**src/rtl/alu_uart_interface_if.sv**
```systemverilog
// Byte-link / ALU bundle for alu_uart_interface.
// slave: the sequencer side; master: the UART/ALU environment side.
interface alu_uart_interface_if #(
    parameter int NB_DATA = 8,
    parameter int NB_OP   = 6
);
    logic [NB_DATA-1:0] i_rx_data;
    logic               i_rx_done;
    logic [NB_DATA-1:0] i_alu_result;
    logic               i_tx_done;
    logic [NB_DATA-1:0] o_alu_data_a;
    logic [NB_DATA-1:0] o_alu_data_b;
    logic [NB_OP-1:0]   o_alu_operation;
    logic [NB_DATA-1:0] o_tx_data;
    logic               o_tx_start;
    logic               o_busy;
    logic               o_drop;
    logic               o_timeout;

    modport slave (
        input  i_rx_data, i_rx_done, i_alu_result, i_tx_done,
        output o_alu_data_a, o_alu_data_b, o_alu_operation, o_tx_data,
        output o_tx_start, o_busy, o_drop, o_timeout
    );

    modport master (
        output i_rx_data, i_rx_done, i_alu_result, i_tx_done,
        input  o_alu_data_a, o_alu_data_b, o_alu_operation, o_tx_data,
        input  o_tx_start, o_busy, o_drop, o_timeout
    );
endinterface

```
**src/rtl/alu_uart_interface.sv**
```systemverilog
// Sequencer between the UART byte link and the combinational ALU (A, B, opcode in; result byte out).
// Optional inter-byte timeout enabled by defining ALU_IF_TIMEOUT_EN.
//
// state   | meaning
// WAIT_A  | idle, next byte is operand A
// WAIT_B  | next byte is operand B
// WAIT_OP | next byte is the opcode
// EXEC    | ALU settling, result captured at end of cycle
// START   | request transmit (o_tx_start appears next cycle)
// WAIT_TX | waiting for transmitter to finish
module alu_uart_interface #(
    parameter int NB_DATA        = 8,
    parameter int NB_OP          = 6,
    parameter int TIMEOUT_CYCLES = 1000000
) (
    input  logic                 i_clk,
    input  logic                 i_reset_n,
    alu_uart_interface_if.slave  bus
);
    typedef enum logic [2:0] {
        WAIT_A  = 3'd0,
        WAIT_B  = 3'd1,
        WAIT_OP = 3'd2,
        EXEC    = 3'd3,
        START   = 3'd4,
        WAIT_TX = 3'd5
    } state_t;

    if (TIMEOUT_CYCLES < 1) begin : g_bad_timeout
        $error("TIMEOUT_CYCLES must be at least 1");
    end

    state_t             state_q, state_d;
    logic [NB_DATA-1:0] alu_a_q, alu_a_d;
    logic [NB_DATA-1:0] alu_b_q, alu_b_d;
    logic [NB_OP-1:0]   alu_op_q, alu_op_d;
    logic [NB_DATA-1:0] tx_data_q, tx_data_d;
    logic               tx_start_q, tx_start_d;
    logic               drop_q, drop_d;

`ifdef ALU_IF_TIMEOUT_EN
    localparam int CNT_W = $clog2(TIMEOUT_CYCLES + 1);
    localparam logic [CNT_W-1:0] CNT_LOAD = CNT_W'(TIMEOUT_CYCLES - 1);
    logic [CNT_W-1:0] cnt_q, cnt_d;
    logic             timeout_q, timeout_d;
`endif

    always_comb begin
        state_d    = state_q;
        alu_a_d    = alu_a_q;
        alu_b_d    = alu_b_q;
        alu_op_d   = alu_op_q;
        tx_data_d  = tx_data_q;
        tx_start_d = 1'b0;
        drop_d     = 1'b0;
        case (state_q)
            WAIT_A: if (bus.i_rx_done) begin
                alu_a_d = bus.i_rx_data;
                state_d = WAIT_B;
            end
            WAIT_B: if (bus.i_rx_done) begin
                alu_b_d = bus.i_rx_data;
                state_d = WAIT_OP;
            end
            WAIT_OP: if (bus.i_rx_done) begin
                alu_op_d = bus.i_rx_data[NB_OP-1:0];
                state_d  = EXEC;
            end
            EXEC: begin
                tx_data_d = bus.i_alu_result;
                drop_d    = bus.i_rx_done;
                state_d   = START;
            end
            START: begin
                tx_start_d = 1'b1;
                drop_d     = bus.i_rx_done;
                state_d    = WAIT_TX;
            end
            WAIT_TX: begin
                // a byte landing with tx_done is still dropped; we are not yet back in WAIT_A
                drop_d = bus.i_rx_done;
                if (bus.i_tx_done) begin
                    state_d = WAIT_A;
                end
            end
            default: state_d = WAIT_A;
        endcase

`ifdef ALU_IF_TIMEOUT_EN
        cnt_d     = cnt_q;
        timeout_d = 1'b0;
        if (bus.i_rx_done && (state_q == WAIT_A || state_q == WAIT_B || state_q == WAIT_OP)) begin
            cnt_d = CNT_LOAD;
        end else if (state_q == WAIT_B || state_q == WAIT_OP) begin
            if (cnt_q == '0) begin
                state_d   = WAIT_A;
                timeout_d = 1'b1;
            end else begin
                cnt_d = cnt_q - 1'b1;
            end
        end
`endif
    end

    always_ff @(posedge i_clk) begin
        if (!i_reset_n) begin
            state_q    <= WAIT_A;
            alu_a_q    <= '0;
            alu_b_q    <= '0;
            alu_op_q   <= '0;
            tx_data_q  <= '0;
            tx_start_q <= 1'b0;
            drop_q     <= 1'b0;
        end else begin
            state_q    <= state_d;
            alu_a_q    <= alu_a_d;
            alu_b_q    <= alu_b_d;
            alu_op_q   <= alu_op_d;
            tx_data_q  <= tx_data_d;
            tx_start_q <= tx_start_d;
            drop_q     <= drop_d;
        end
    end

`ifdef ALU_IF_TIMEOUT_EN
    always_ff @(posedge i_clk) begin
        if (!i_reset_n) begin
            cnt_q     <= '0;
            timeout_q <= 1'b0;
        end else begin
            cnt_q     <= cnt_d;
            timeout_q <= timeout_d;
        end
    end
    assign bus.o_timeout = timeout_q;
`else
    assign bus.o_timeout = 1'b0;
`endif

    assign bus.o_alu_data_a    = alu_a_q;
    assign bus.o_alu_data_b    = alu_b_q;
    assign bus.o_alu_operation = alu_op_q;
    assign bus.o_tx_data       = tx_data_q;
    assign bus.o_tx_start      = tx_start_q;
    assign bus.o_drop          = drop_q;
    assign bus.o_busy          = (state_q != WAIT_A);
endmodule
```
**src/flat_wrapper.sv**
```systemverilog
// flat-port wrapper written by rule: the top's interface ports become plain ports
module alu_uart_interface_flat 
#(
    parameter int NB_DATA        = 8,
    parameter int NB_OP          = 6,
    parameter int TIMEOUT_CYCLES = 1000000
)
  (i_clk, i_reset_n, bus_i_rx_data, bus_i_rx_done, bus_i_alu_result, bus_i_tx_done, bus_o_alu_data_a, bus_o_alu_data_b, bus_o_alu_operation, bus_o_tx_data, bus_o_tx_start, bus_o_busy, bus_o_drop, bus_o_timeout);
  alu_uart_interface_if #(.NB_DATA(NB_DATA), .NB_OP(NB_OP)) bus_i ();
  input  logic i_clk;
  input  logic i_reset_n;
  input wire logic [$bits(bus_i.i_rx_data)-1:0] bus_i_rx_data;
  input wire logic [$bits(bus_i.i_rx_done)-1:0] bus_i_rx_done;
  input wire logic [$bits(bus_i.i_alu_result)-1:0] bus_i_alu_result;
  input wire logic [$bits(bus_i.i_tx_done)-1:0] bus_i_tx_done;
  output wire logic [$bits(bus_i.o_alu_data_a)-1:0] bus_o_alu_data_a;
  output wire logic [$bits(bus_i.o_alu_data_b)-1:0] bus_o_alu_data_b;
  output wire logic [$bits(bus_i.o_alu_operation)-1:0] bus_o_alu_operation;
  output wire logic [$bits(bus_i.o_tx_data)-1:0] bus_o_tx_data;
  output wire logic [$bits(bus_i.o_tx_start)-1:0] bus_o_tx_start;
  output wire logic [$bits(bus_i.o_busy)-1:0] bus_o_busy;
  output wire logic [$bits(bus_i.o_drop)-1:0] bus_o_drop;
  output wire logic [$bits(bus_i.o_timeout)-1:0] bus_o_timeout;
  assign bus_i.i_rx_data = bus_i_rx_data;
  assign bus_i.i_rx_done = bus_i_rx_done;
  assign bus_i.i_alu_result = bus_i_alu_result;
  assign bus_i.i_tx_done = bus_i_tx_done;
  assign bus_o_alu_data_a = bus_i.o_alu_data_a;
  assign bus_o_alu_data_b = bus_i.o_alu_data_b;
  assign bus_o_alu_operation = bus_i.o_alu_operation;
  assign bus_o_tx_data = bus_i.o_tx_data;
  assign bus_o_tx_start = bus_i.o_tx_start;
  assign bus_o_busy = bus_i.o_busy;
  assign bus_o_drop = bus_i.o_drop;
  assign bus_o_timeout = bus_i.o_timeout;
  alu_uart_interface #(.NB_DATA(NB_DATA), .NB_OP(NB_OP), .TIMEOUT_CYCLES(TIMEOUT_CYCLES)) u_core (.i_clk(i_clk), .i_reset_n(i_reset_n), .bus(bus_i));
endmodule
```
**config.mk**
```make
export PLATFORM = ihp-sg13g2
export DESIGN_NAME = alu_uart_interface_flat
export DESIGN_NICKNAME = d
export VERILOG_FILES = /design/src/rtl/alu_uart_interface_if.sv /design/src/rtl/alu_uart_interface.sv /design/src/flat_wrapper.sv
export SDC_FILE = /design/constraint.sdc
export NUM_CORES = 1
export LEC_CHECK = 0
export BUFFER_PORTS_ARGS = -buffer_cell sg13g2_buf_2
export CAP_MARGIN = 20
export CORE_MARGIN = 24
export CORE_UTILIZATION = 48
export CTS_BUF_LIST = sg13g2_buf_8
export DETAILED_ROUTE_END_ITERATION = 6
export PLACE_DENSITY = 0.81
export SETUP_SLACK_MARGIN = 0.05
export SLEW_MARGIN = 30
export SYNTH_ARGS = -nofsm -noshare
export SYNTH_HDL_FRONTEND = slang
export SYNTH_SLANG_ARGS = --single-unit
```
**constraint.sdc**
```tcl
create_clock -name i_clk -period 0.8 [get_ports i_clk]
set_input_delay 0.08 -clock i_clk [delete_from_list [all_inputs] [get_ports i_clk]]
set_output_delay 0.08 -clock i_clk [all_outputs]
set_load 0.02 [all_outputs]
```
Yosys cells after proc, flatten, opt, wreduce, memory -nomap -nowiden
Index checks and enable logic that the tools add are counted.

Register bits: 35. Bits in latches: 0. Memory bits (writable): 0. ROM bits: 0. Input port bits: 20. Output and inout port bits: 34. Logic and storage cells: 30. Memories kept: 0.

$add $sub $neg: 0. Multiply operators: 0. Div/mod/pow operators: 0. Order comparisons: 0. Equal/unequal tests: 9. Shift-type cells: 0. Multiplexer cells: 6. Bitwise logic cells: 0. Reduce and logical (&&, ||, !) cells: 8.

Operator list (count): $pmux 3 s6 (1); $mux 3 (4); $ne 2x2->1 const B (4); $reduce_and 2->1 (4); $eq 3x2->1 const B (2); $eq 3x3->1 const B (2); $reduce_and 4->1 (1); $eq 3x1->1 const B (1); $logic_not 3->1 (1); $reduce_bool 3->1 (1); $reduce_or 3->1 (1); $mux 1 (1).

Depth between registers and ports, before layout
Gate-level depths: netlist (run 1).

Word-level depth: 3. Gate-level depth with buffers: 5. Mapped depth without buffers: 3.

Least setup slack after synthesis (run 1)
Ideal clock, no wire load.

Path type: flip-flop to flip-flop. Start point: register u_core.state_q[2]. End point: register u_core.tx_data_q[0], in the netlist u_core.bus.o_tx_data[0]. Data arrival time: 0.668 ns. Required time: 0.683 ns. Path slack: 0.015 ns. Stages on the path, launching flop included: 6. Period minus slack after synthesis: 0.785 ns. Cell sequence: dfrbpq_1 > buf_8 > nand3b_1 > buf_4 > mux2_1 > and2_1.

Longest elaborated chain between the ends: 1.

RTL lines: start, declared (line alu_uart_interface.sv:33) `state_t state_q, state_d;`; start signal, assigned (line alu_uart_interface.sv:115) `state_q <= state_d;`; $eq 3x2->1 (line alu_uart_interface.sv:56) `case (state_q)`; end signal, assigned (line alu_uart_interface.sv:119) `tx_data_q <= tx_data_d;`; end, declared (line alu_uart_interface.sv:37) `logic [NB_DATA-1:0] tx_data_q, tx_data_d;`.

Every way passes these cells. A chain may end at the register's enable or synchronous reset.

Final worst setup path (run 1)
Start point: register u_core.state_q[0]. End point: register u_core.tx_data_q[7], in the netlist u_core.bus.o_tx_data[7].

The elaborated chain is that of the path after synthesis.

==> results of run 1 <==
## worst max-delay path: cells and delay by family (launching register included)
kind | cells | cell delay, ps
buf+inv | 1 | 140
mux | 1 | 140
simple gates | 2 | 240
flops | 1 | 220
## synthesized netlist by cell type
cell type	instances
and3_1	1
nand2_1	1
buf_1	4
buf_8	2
nor2_1	1
a21o_1	2
a21oi_1	26
mux2_1	8
nand3b_1	1
dfrbpq_1	35
o21ai_1	22
and2_1	8
nand2b_2	2
nand3_1	22
nor2b_2	2
a22oi_1	1
buf_4	4
nor3_1	1
buf_2	4
nor2_2	1
inv_1	2
or2_1	1
nand2b_1	3
tiehi	1
nor2b_1	2
tielo	1
## path summary, 6_finish.rpt
kind,startpoint,end
setup reg to reg,u_core.state_q[0],u_core.bus.o_tx_data[7]
hold reg to reg,u_core.bus.o_alu_data_b[6],u_core.bus.o_alu_data_b[6]
setup / recovery,u_core.state_q[0],u_core.bus.o_tx_data[7]
hold / removal,i_reset_n,u_core.bus.o_tx_start
## per-stage QoR
step	worst slack (ps)	instance area, sq um
2_1_floorplan	15.33	3233
3_3_place_gp	-21.48	3796
3_5_place_dp	-43.73	3796
4_1_cts	-25.89	4135
5_1_grt	-88.68	4169
6_report	-54.18	4169
## layout make-up
type	count	area (sq um)
clock inverters	5	27.22
tie cells	36	261.3
multi-input cells	105	1080
repair buffers	89	858.2
clock buffers	9	212.3
fillers	284	1745
flip-flops and latches	35	1720
inverters	2	10.89
## power by group
group	total, mW	switching, mW	internal (mW)
Combinational	0.420	0.229	0.190
Sequential	2.48	0.0251	2.46
Clock	1.32	0.472	0.843
Total	4.22	0.727	3.49
## timing repair
action                                  in CTS  in global routing
setup buffers                                8                  2
resized for setup                            9                  6
endpoints found under the setup margin      34                 36
pin swaps                                   17                 22
## state kept, by name, summed over array words and instances (netlist names)
name                        flops
u_core.bus.o_tx_data            8
u_core.state_q                  3
u_core.bus.o_tx_start           1
u_core.bus.o_alu_data_a         8
u_core.bus.o_alu_data_b         8
u_core.bus.o_alu_operation      6
u_core.bus.o_drop               1
## layout by cell type, fill, tap and decap left out
cell,Yosys,routed
and3_1,1,1
and2_1,8,8
nand3b_1,1,1
nor2b_2,2,3
nor2b_1,2,1
dfrbpq_1,35,32
tiehi,1,35
nand2_1,1,1
nor3_1,1,1
a21oi_2,0,3
tielo,1,1
nand3_1,22,22
buf_4,4,3
or2_2,0,1
nor2_1,1,1
a21o_1,2,2
buf_8,2,14
dfrbpq_2,0,3
a22oi_1,1,1
mux2_1,8,8
buf_1,4,21
buf_2,4,60
a21oi_1,26,23
inv_1,2,7
nand2b_1,3,3
nand2b_2,2,2
o21ai_1,22,22
nor2_2,1,1
## layer usage
layer	track usage (%)	routed length (um)	vias to the layer above	part of all wire [%]
Metal1	-	-	787	-
Metal2	16.59	3894	645	60
Metal3	7.749	2431	33	37
Metal4	0	213	0	3.3
Metal5	0	0	-	0
## cell families after synthesis
group,after synthesis
buf+inv,16
compound gates,51
mux,8
simple gates,46
other cells,2
flops,35
==> out/metrics.yaml, run 1 <==
job:
  cap_violations: 0
power:
  p_per_area_nw_per_um2: 1011
  p_total_mw: 4.216
  ir_worst_vdd_v: 0.009160
  leakagePower_nw: 137.4
clocking:
  cts_hold_buf: 0
  cts_tree: "built"
  cts_buffers: 9
  clock_latency_ps: 170
  htree_levels: 3
  cts.root.buffer_cell: "buf_8"
  clock_tree.buffer_depth: 2
  clock-sinks: 35
  clk_pin_slew_worst_paths_ps: 30
timing:
  drv_fanout: 0
  finalHoldViolCount: 0
  rsz0062_at_grt: "true"
  finalCritPeriodShare_pct: 106.8
  max-slew-margin-rel_pct: 93.33
  slew_viol_final: 0
  fin_skew_ps: 1.649
  setup_tns_ps: -520.3
  setup_ws_ps: -54.18
  period_minus_slack_ps: 854.2
  clock.fmax_mhz: 1171
  worst_pin_slew_ps: 167.4
  timing.hold.ws_ps: 93.43
  setup_viol: 19
routing:
  drt_pass1_iterations: 4
  drt_iter0_drc: 60
  drc: 0
  wl_per_cell_um: 23.27
  vias_per_cell: 5.214
  routed_wirelength_um: 6538
  ant_nets: 0
  vias: 1465
synth:
  synth_top_area_cell: "dfrbpq_1"
  synth_comb_area_leader: "compound AO/OA/AOI/OAI gates"
  yosysWarnings: 1
  synth_area_leaders: "dfrbpq_1 58%, a21oi_1 7.9%, nand3_1 6.7%, o21ai_1 6.7%, mux2_1 4.9%"
  synthDistinctLibCells: 26
  yosys.area_share.xor_xnor_pct: 0
  synth_seq_cells: 35
  synth_simple_gate_area_share_pct: 14.85
  synthesis.area_sq_um: 2968
  synth.avg_cell_area_sq_um: 18.79
  synth.area.mux_share_pct: 4.890
  seq_area_frac_synth_pct: 57.76
  synth_cells: 158
  synth_compound_area_share_pct: 15.89
  synth_top_area_share_pct: 57.76
die:
  start_util_pct: 50.18
  coreArea_sq_um: 5915
  die_width_um: 126.6
  dieArea_sq_um: 16040
  die_y_um: 126.6
  core.rowCount: 20
  nWellTaps: 0
  pin_count: 54
finish:
  stdcell_count: 281
  nets: 298
  drive_gt1_share_pct: 32.03
  final_util_pct: 70.49
  diodes: 0
  syn2layout_area_growth_pct: 40.46
critical_path:
  rrSetupSlack_ps: -50
  cp_data_arrival_time_ps: 900
  slowest_delay_ps: 220
  reg2regPathDepth: 4
  required_ps: 850
  cp-end-kind: "flip-flop"
  crit_fanout: 8
  crit_path_top_delay_cell: "dfrbpq_2"
  start_kind: "flip-flop"
  path_cells: "nand3b_1 > buf_4 > mux2_1 > and2_1"
  path_class: "flip-flop to flip-flop"
global_route:
  overflow: 0
  grt_pass1_wl_um: 9993
  track_usage_pct: 5.812
  grt_max_degree: 9
  grt_pass1_vias: 1500
  antenna_found_initial: 0
outcome:
  run_status: "complete, but fails checks"
  violations: "negative setup slack"
worst_hold_path:
  hold_path_class: "input port to flip-flop"
  holdPathStages: 2
place:
  port_buffers: 52
  dpl.hpwl_um: 5184
  place_congestion: 0.4761
  dp.cells: 258
(Power assumes the default switching activity.)
==> run 2, diff against run 1 <==
==> constraint.sdc (replaced) <==
create_clock -name i_clk -period 0.8 [get_ports i_clk]
set_input_delay 0.16 -clock i_clk [delete_from_list [all_inputs] [get_ports i_clk]]
set_output_delay 0.16 -clock i_clk [all_outputs]
set_load 0.02 [all_outputs]
==> run 2 against run 1 <==
Net effect:
- the run still ends with negative setup slack unresolved
- worst setup slack worse by 22 ps
- routed wire length is 8.5% higher
- fmax is 2.5% lower
- sequential power hardly changed
- critical path type is now flip-flop to output port
- largest power group unchanged
==> out/metrics.yaml, run 2 (synthesized netlist as in run 1, its figures left out) <==
timing:
  setup_tns_ps: -1250  # -730.2 ps
  fin_skew_ps: 2.303  # +0.6542 ps
  finalCritPeriodShare_pct: 109.5  # +2.7 points
  timing.hold.ws_ps: 180.3  # +86.85 ps
  finalHoldViolCount: 0  # unchanged
  worst_pin_slew_ps: 220.3  # +52.90 ps
  setup_viol: 33  # +14
  period_minus_slack_ps: 876.1  # +21.95 ps
  clock.fmax_mhz: 1141  # -2.5%
  drv_fanout: 0  # unchanged
  max-slew-margin-rel_pct: 91.22  # -2.1 points
  rsz0062_at_grt: "true"
  slew_viol_final: 0  # unchanged
  setup_ws_ps: -76.13  # -21.95 ps
routing:
  routed_wirelength_um: 7096  # +8.5%
  wl_per_cell_um: 25.16  # +8.1%
  drc: 0  # unchanged
  vias_per_cell: 5.429  # +4.1%
  ant_nets: 0  # unchanged
  drt_pass1_iterations: 4  # unchanged
  drt_iter0_drc: 111  # +85%
  vias: 1531  # +4.5%
clocking:
  clk_pin_slew_worst_paths_ps: 30  # about the same
  clock-sinks: 35  # unchanged
  cts_tree: "built"
  cts_buffers: 9  # unchanged
  htree_levels: 3  # unchanged
  clock_tree.buffer_depth: 2  # unchanged
  cts.root.buffer_cell: "buf_8"
  clock_latency_ps: 170  # about the same
  cts_hold_buf: 0  # unchanged
global_route:
  grt_pass1_wl_um: 10300  # +3.0%
  grt_pass1_vias: 1562  # +4.1%
  grt_max_degree: 9  # unchanged
  track_usage_pct: 6.023  # +0.21 points
  overflow: 0  # unchanged
  antenna_found_initial: 0  # unchanged
die:
  dieArea_sq_um: 16040  # unchanged
  die_y_um: 126.6  # unchanged
  coreArea_sq_um: 5915  # unchanged
  core.rowCount: 20  # unchanged
  start_util_pct: 50.18  # unchanged
  nWellTaps: 0  # unchanged
  die_width_um: 126.6  # unchanged
  pin_count: 54  # unchanged
finish:
  layout_common_cells: "59 x buf_2, 35 x tiehi, 32 x dfrbpq_1"
  design_area_sq_um: 4249  # +1.9%
  drive_gt1_share_pct: 33.33  # +1.3 points
  stdcell_count: 282  # +0.36%
  final_common_cell: "buf_2"
  diodes: 0  # unchanged
  nets: 299  # +0.34%
  final_util_pct: 71.84  # +1.3 points
  syn2layout_area_growth_pct: 43.15
place:
  dp_slack_ps: -75.03  # -31.29 ps
  dp.cells: 256  # -0.78%
  dpl.hpwl_um: 5256  # +1.4%
  port_buffers: 52  # unchanged
  placed_area_sq_um: 3790  # -0.14%
  place_congestion: 0.4757  # about the same
critical_path:
  cp-end-kind: "output port"
  crit_fanout: 6  # -2
  reg2regPathDepth: 4  # unchanged
  start_kind: "flip-flop"
  required_ps: 640  # -210 ps
  path_class: "flip-flop to output port"
  rrSetupSlack_ps: -70  # -20 ps
  cp-endpoint: "bus_o_busy"
  cp_data_arrival_time_ps: 720  # -180 ps
  reg2reg_to: "u_core.bus.o_alu_operation[3]"
  worstSetupStartpoint: "u_core.state_q[1]"
  r2r_start: "u_core.state_q[2]"
outcome:
  violations: "negative setup slack"
  run_status: "complete, but fails checks"
power:
  ir_worst_vdd_v: 0.009942  # +8.5%
  seqPwrFrac_pct: 58.4  # -0.4 points
  p_total_mw: 4.251  # +0.81%
  p_clk_share_pct: 31.2  # about the same
  swShare_pct: 17.64  # +0.40 points
  leakagePower_nw: 132.7  # -3.4%
  internal-power_mw: 3.501  # +0.32%
  combPwrFrac_pct: 10.4  # +0.4 points
  switchingPower_mw: 0.7498  # +3.2%
  p_per_area_nw_per_um2: 1000  # -1.1%
worst_hold_path:
  hold_path_class: "input port to flip-flop"
job:
  cap_violations: 0  # unchanged
## run 2: cell types whose count changed in the layout (fill, tap and decap cells not counted), sizes merged
cell / previous run / this run
buf: 98 / 99
## run 2: cell type report
cell class,instances,area (sq um)
fillers,285,1666
multi-input cells,105,1089
flip-flops and latches,35,1720
tie cells,36,261.3
clock buffers,9,212.3
inverters,2,10.89
clock inverters,5,27.22
repair buffers,90,929.0
## run 2: how the worst min path moves through the flow
stage                                           from                    endpoint  slack (ps)  cells after the start
after global placement    u_core.bus.o_alu_data_b[3]  u_core.bus.o_alu_data_b[3]         290                      2
after global routing                       i_reset_n       u_core.bus.o_tx_start         170                      2
final                                      i_reset_n           u_core.bus.o_drop         180                      3
after detailed placement  u_core.bus.o_alu_data_b[0]  u_core.bus.o_alu_data_b[0]         300                      2
after floorplan                        bus_i_rx_done           u_core.bus.o_drop         240                      2
after CTS                                  i_reset_n           u_core.bus.o_drop         160                      3
## run 2: repair_timing
item	in CTS	in global routing
cloned	0	0
pin swaps	11	15
setup buffers	10	2
gates resized for setup	11	11
endpoints found under the setup margin	34	35
## run 2: power groups by stage
stage	Combinational, mW	Sequential (mW)	Clock [mW]
after floorplan	0.198	2.52	0
after global placement	0.369	2.50	0
after detailed placement	0.376	2.50	0
after CTS	0.409	2.48	1.35
after global routing	0.480	2.49	1.41
final	0.443	2.48	1.33
## run 2: critical path, cell delays in order (launching register included)
cell      delay (ps)
dfrbpq_2         210
buf_4             90
nor2_2            70
nand2b_1          70
buf_2            110
## run 2: per-layer routing
layer	GRT usage [%]	vias up	wire length [um]
Metal1	-	790	-
Metal4	0.2056	0	296
Metal2	17.42	691	4204
Metal3	7.704	50	2595
Metal5	0	-	0
==> run 3, diff against run 2 <==
SKIP_CTS_REPAIR_TIMING = 1   (was not set)
==> run 3 against run 2 <==
Net effect:
- count of clock-buffer cells in the layout stayed put
- total power is 0.26% lower
- clock skew hardly changed
- die area stayed put
- via count is 2.7% lower
- the flow still finishes with violations (negative setup slack)
- critical endpoint is now u_core.bus.o_alu_data_a[1]
- core utilization is 0.52 points lower
- final area is 0.73% lower
- worst setup slack worse by 2.9 ps
- non-clock buffer count is 1 higher
- first-iteration DRC count is 5.4% lower
==> out/metrics.yaml, run 3 (synthesized netlist as in run 1, its figures left out) <==
critical_path:
  cp-end-kind: "flip-flop"
  cp_data_arrival_time_ps: 920  # +200 ps
  crit_fanout: 6  # unchanged
  cp-endpoint: "u_core.bus.o_alu_data_a[1]"
  start_kind: "flip-flop"
  required_ps: 840  # +200 ps
  rrSetupSlack_ps: -80  # about the same
  r2r_start: "u_core.state_q[2]"
  reg2regPathDepth: 5  # +1
  path_class: "flip-flop to flip-flop"
  reg2reg_to: "u_core.bus.o_alu_data_a[1]"
  worstSetupStartpoint: "u_core.state_q[2]"
power:
  p_total_mw: 4.240  # -0.26%
  leakagePower_nw: 134.8  # +1.6%
  p_per_area_nw_per_um2: 1005  # +0.47%
  ir_worst_vdd_v: 0.01160  # +17%
finish:
  syn2layout_area_growth_pct: 42.11
  drive_gt1_share_pct: 31.80  # -1.5 points
  final_common_cell: "buf_2"
  diodes: 0  # unchanged
  nets: 300  # +0.33%
  final_util_pct: 71.32  # -0.52 points
  layout_common_cells: "57 x buf_2, 35 x tiehi, 32 x dfrbpq_1, 23 x a21oi_1, 23 x buf_1"
timing:
  period_minus_slack_ps: 879.1  # +2.927 ps
  slew_viol_final: 0  # unchanged
  finalCritPeriodShare_pct: 109.9  # +0.37 points
  setup_ws_ps: -79.06  # -2.927 ps
  rsz0062_at_grt: "true"
  max-slew-margin-rel_pct: 92.53  # +1.3 points
  clock.fmax_mhz: 1138  # -0.33%
  finalHoldViolCount: 0  # unchanged
  fin_skew_ps: 2.579  # +0.2758 ps
  drv_fanout: 0  # unchanged
  setup_viol: 32  # -3.0%
  worst_pin_slew_ps: 187.2  # -33.01 ps
global_route:
  grt_max_degree: 9  # unchanged
  antenna_found_initial: 0  # unchanged
  grt_pass1_vias: 1531  # -2.0%
  grt_pass1_wl_um: 9943  # -3.4%
  overflow: 0  # unchanged
  track_usage_pct: 5.787  # -0.24 points
outcome:
  run_status: "complete, but fails checks"
  violations: "negative setup slack"
routing:
  ant_nets: 0  # unchanged
  dr_wl_metal4_um: 253  # -15%
  wl_metal3_um: 2532  # -2.4%
  vias_per_cell: 5.265  # -3.0%
  routed_wirelength_um: 6941  # -2.2%
  drc: 0  # unchanged
  drt_pass1_iterations: 4  # unchanged
  drt_iter0_drc: 105  # -5.4%
  vias: 1490  # -2.7%
  drt-metal2-wl_um: 4155  # -1.2%
  wl_per_cell_um: 24.53  # -2.5%
worst_hold_path:
  hold_path_class: "input port to flip-flop"
  holdPathStages: 3  # unchanged
die:
  dieArea_sq_um: 16040  # unchanged
  coreArea_sq_um: 5915  # unchanged
  core.rowCount: 20  # unchanged
  nWellTaps: 0  # unchanged
  die_width_um: 126.6  # unchanged
  pin_count: 54  # unchanged
  start_util_pct: 50.18  # unchanged
  die_y_um: 126.6  # unchanged
place:
  port_buffers: 52  # unchanged
  place_congestion: 0.4757  # unchanged
  dpl.hpwl_um: 5256  # unchanged
clocking:
  clock-sinks: 35  # unchanged
  clk_pin_slew_worst_paths_ps: 30  # about the same
  cts_buffers: 9  # unchanged
  cts_tree: "built"
  htree_levels: 3  # unchanged
  clock_tree.buffer_depth: 2  # unchanged
  clock_latency_ps: 170  # about the same
  cts.root.buffer_cell: "buf_8"
job:
  cap_violations: 0  # unchanged
[run 3: cell type report]
class,instances,area [sq um]
clock buffer,9,212.3
clock inverter,5,27.22
timing repair buffer,91,907.2
tie,36,261.3
fill,283,1696
inverter,2,10.89
sequential,35,1720
multi-input combinational,105,1080
[run 3: power by group]
group          internal (mW)  switching [mW]
clock network          0.843           0.482
registers               2.46          0.0263
logic                  0.195           0.237
[run 3: how the worst min path moves through the flow]
stage / startpoint / to / slack [ps]
after floorplan: bus_i_rx_done / u_core.bus.o_drop / 240
after global placement: u_core.bus.o_alu_data_b[3] / u_core.bus.o_alu_data_b[3] / 290
after detailed placement: u_core.bus.o_alu_data_b[0] / u_core.bus.o_alu_data_b[0] / 300
after CTS: i_reset_n / u_core.bus.o_drop / 160
after global routing: i_reset_n / u_core.bus.o_tx_start / 170
final: i_reset_n / u_core.bus.o_drop / 170
[run 3: routing by layer]
layer / share of wire, % / global-route usage, % / vias up
Metal2: 60 / 16.36 / 671
Metal3: 36 / 7.548 / 31
Metal1: - / - / 788
Metal4: 3.6 / 0.3818 / 0
Metal5: 0 / 0 / -
[run 3: critical path, cell delays in order, from the launching register on]
cell      delay (ps)
dfrbpq_2         200
nand2b_2         200
buf_1            120
buf_1             70
o21ai_1           80
a21oi_1           80
[run 3: per-stage QoR]
step	std cells	TNS (ps)	instance area, sq um	hold WS (ps)	setup slack (ps)
after floorplan	192	0	3233	241.7	15.33
after global placement	256	-562.8	3790	287.4	-45.11
after detailed placement	256	-1462	3790	295.1	-75.03
after CTS	270	-2210	4030	164.7	-159.7
after global routing	283	-2971	4218	172.8	-127.6
final	283	-1368	4218	171.2	-79.06
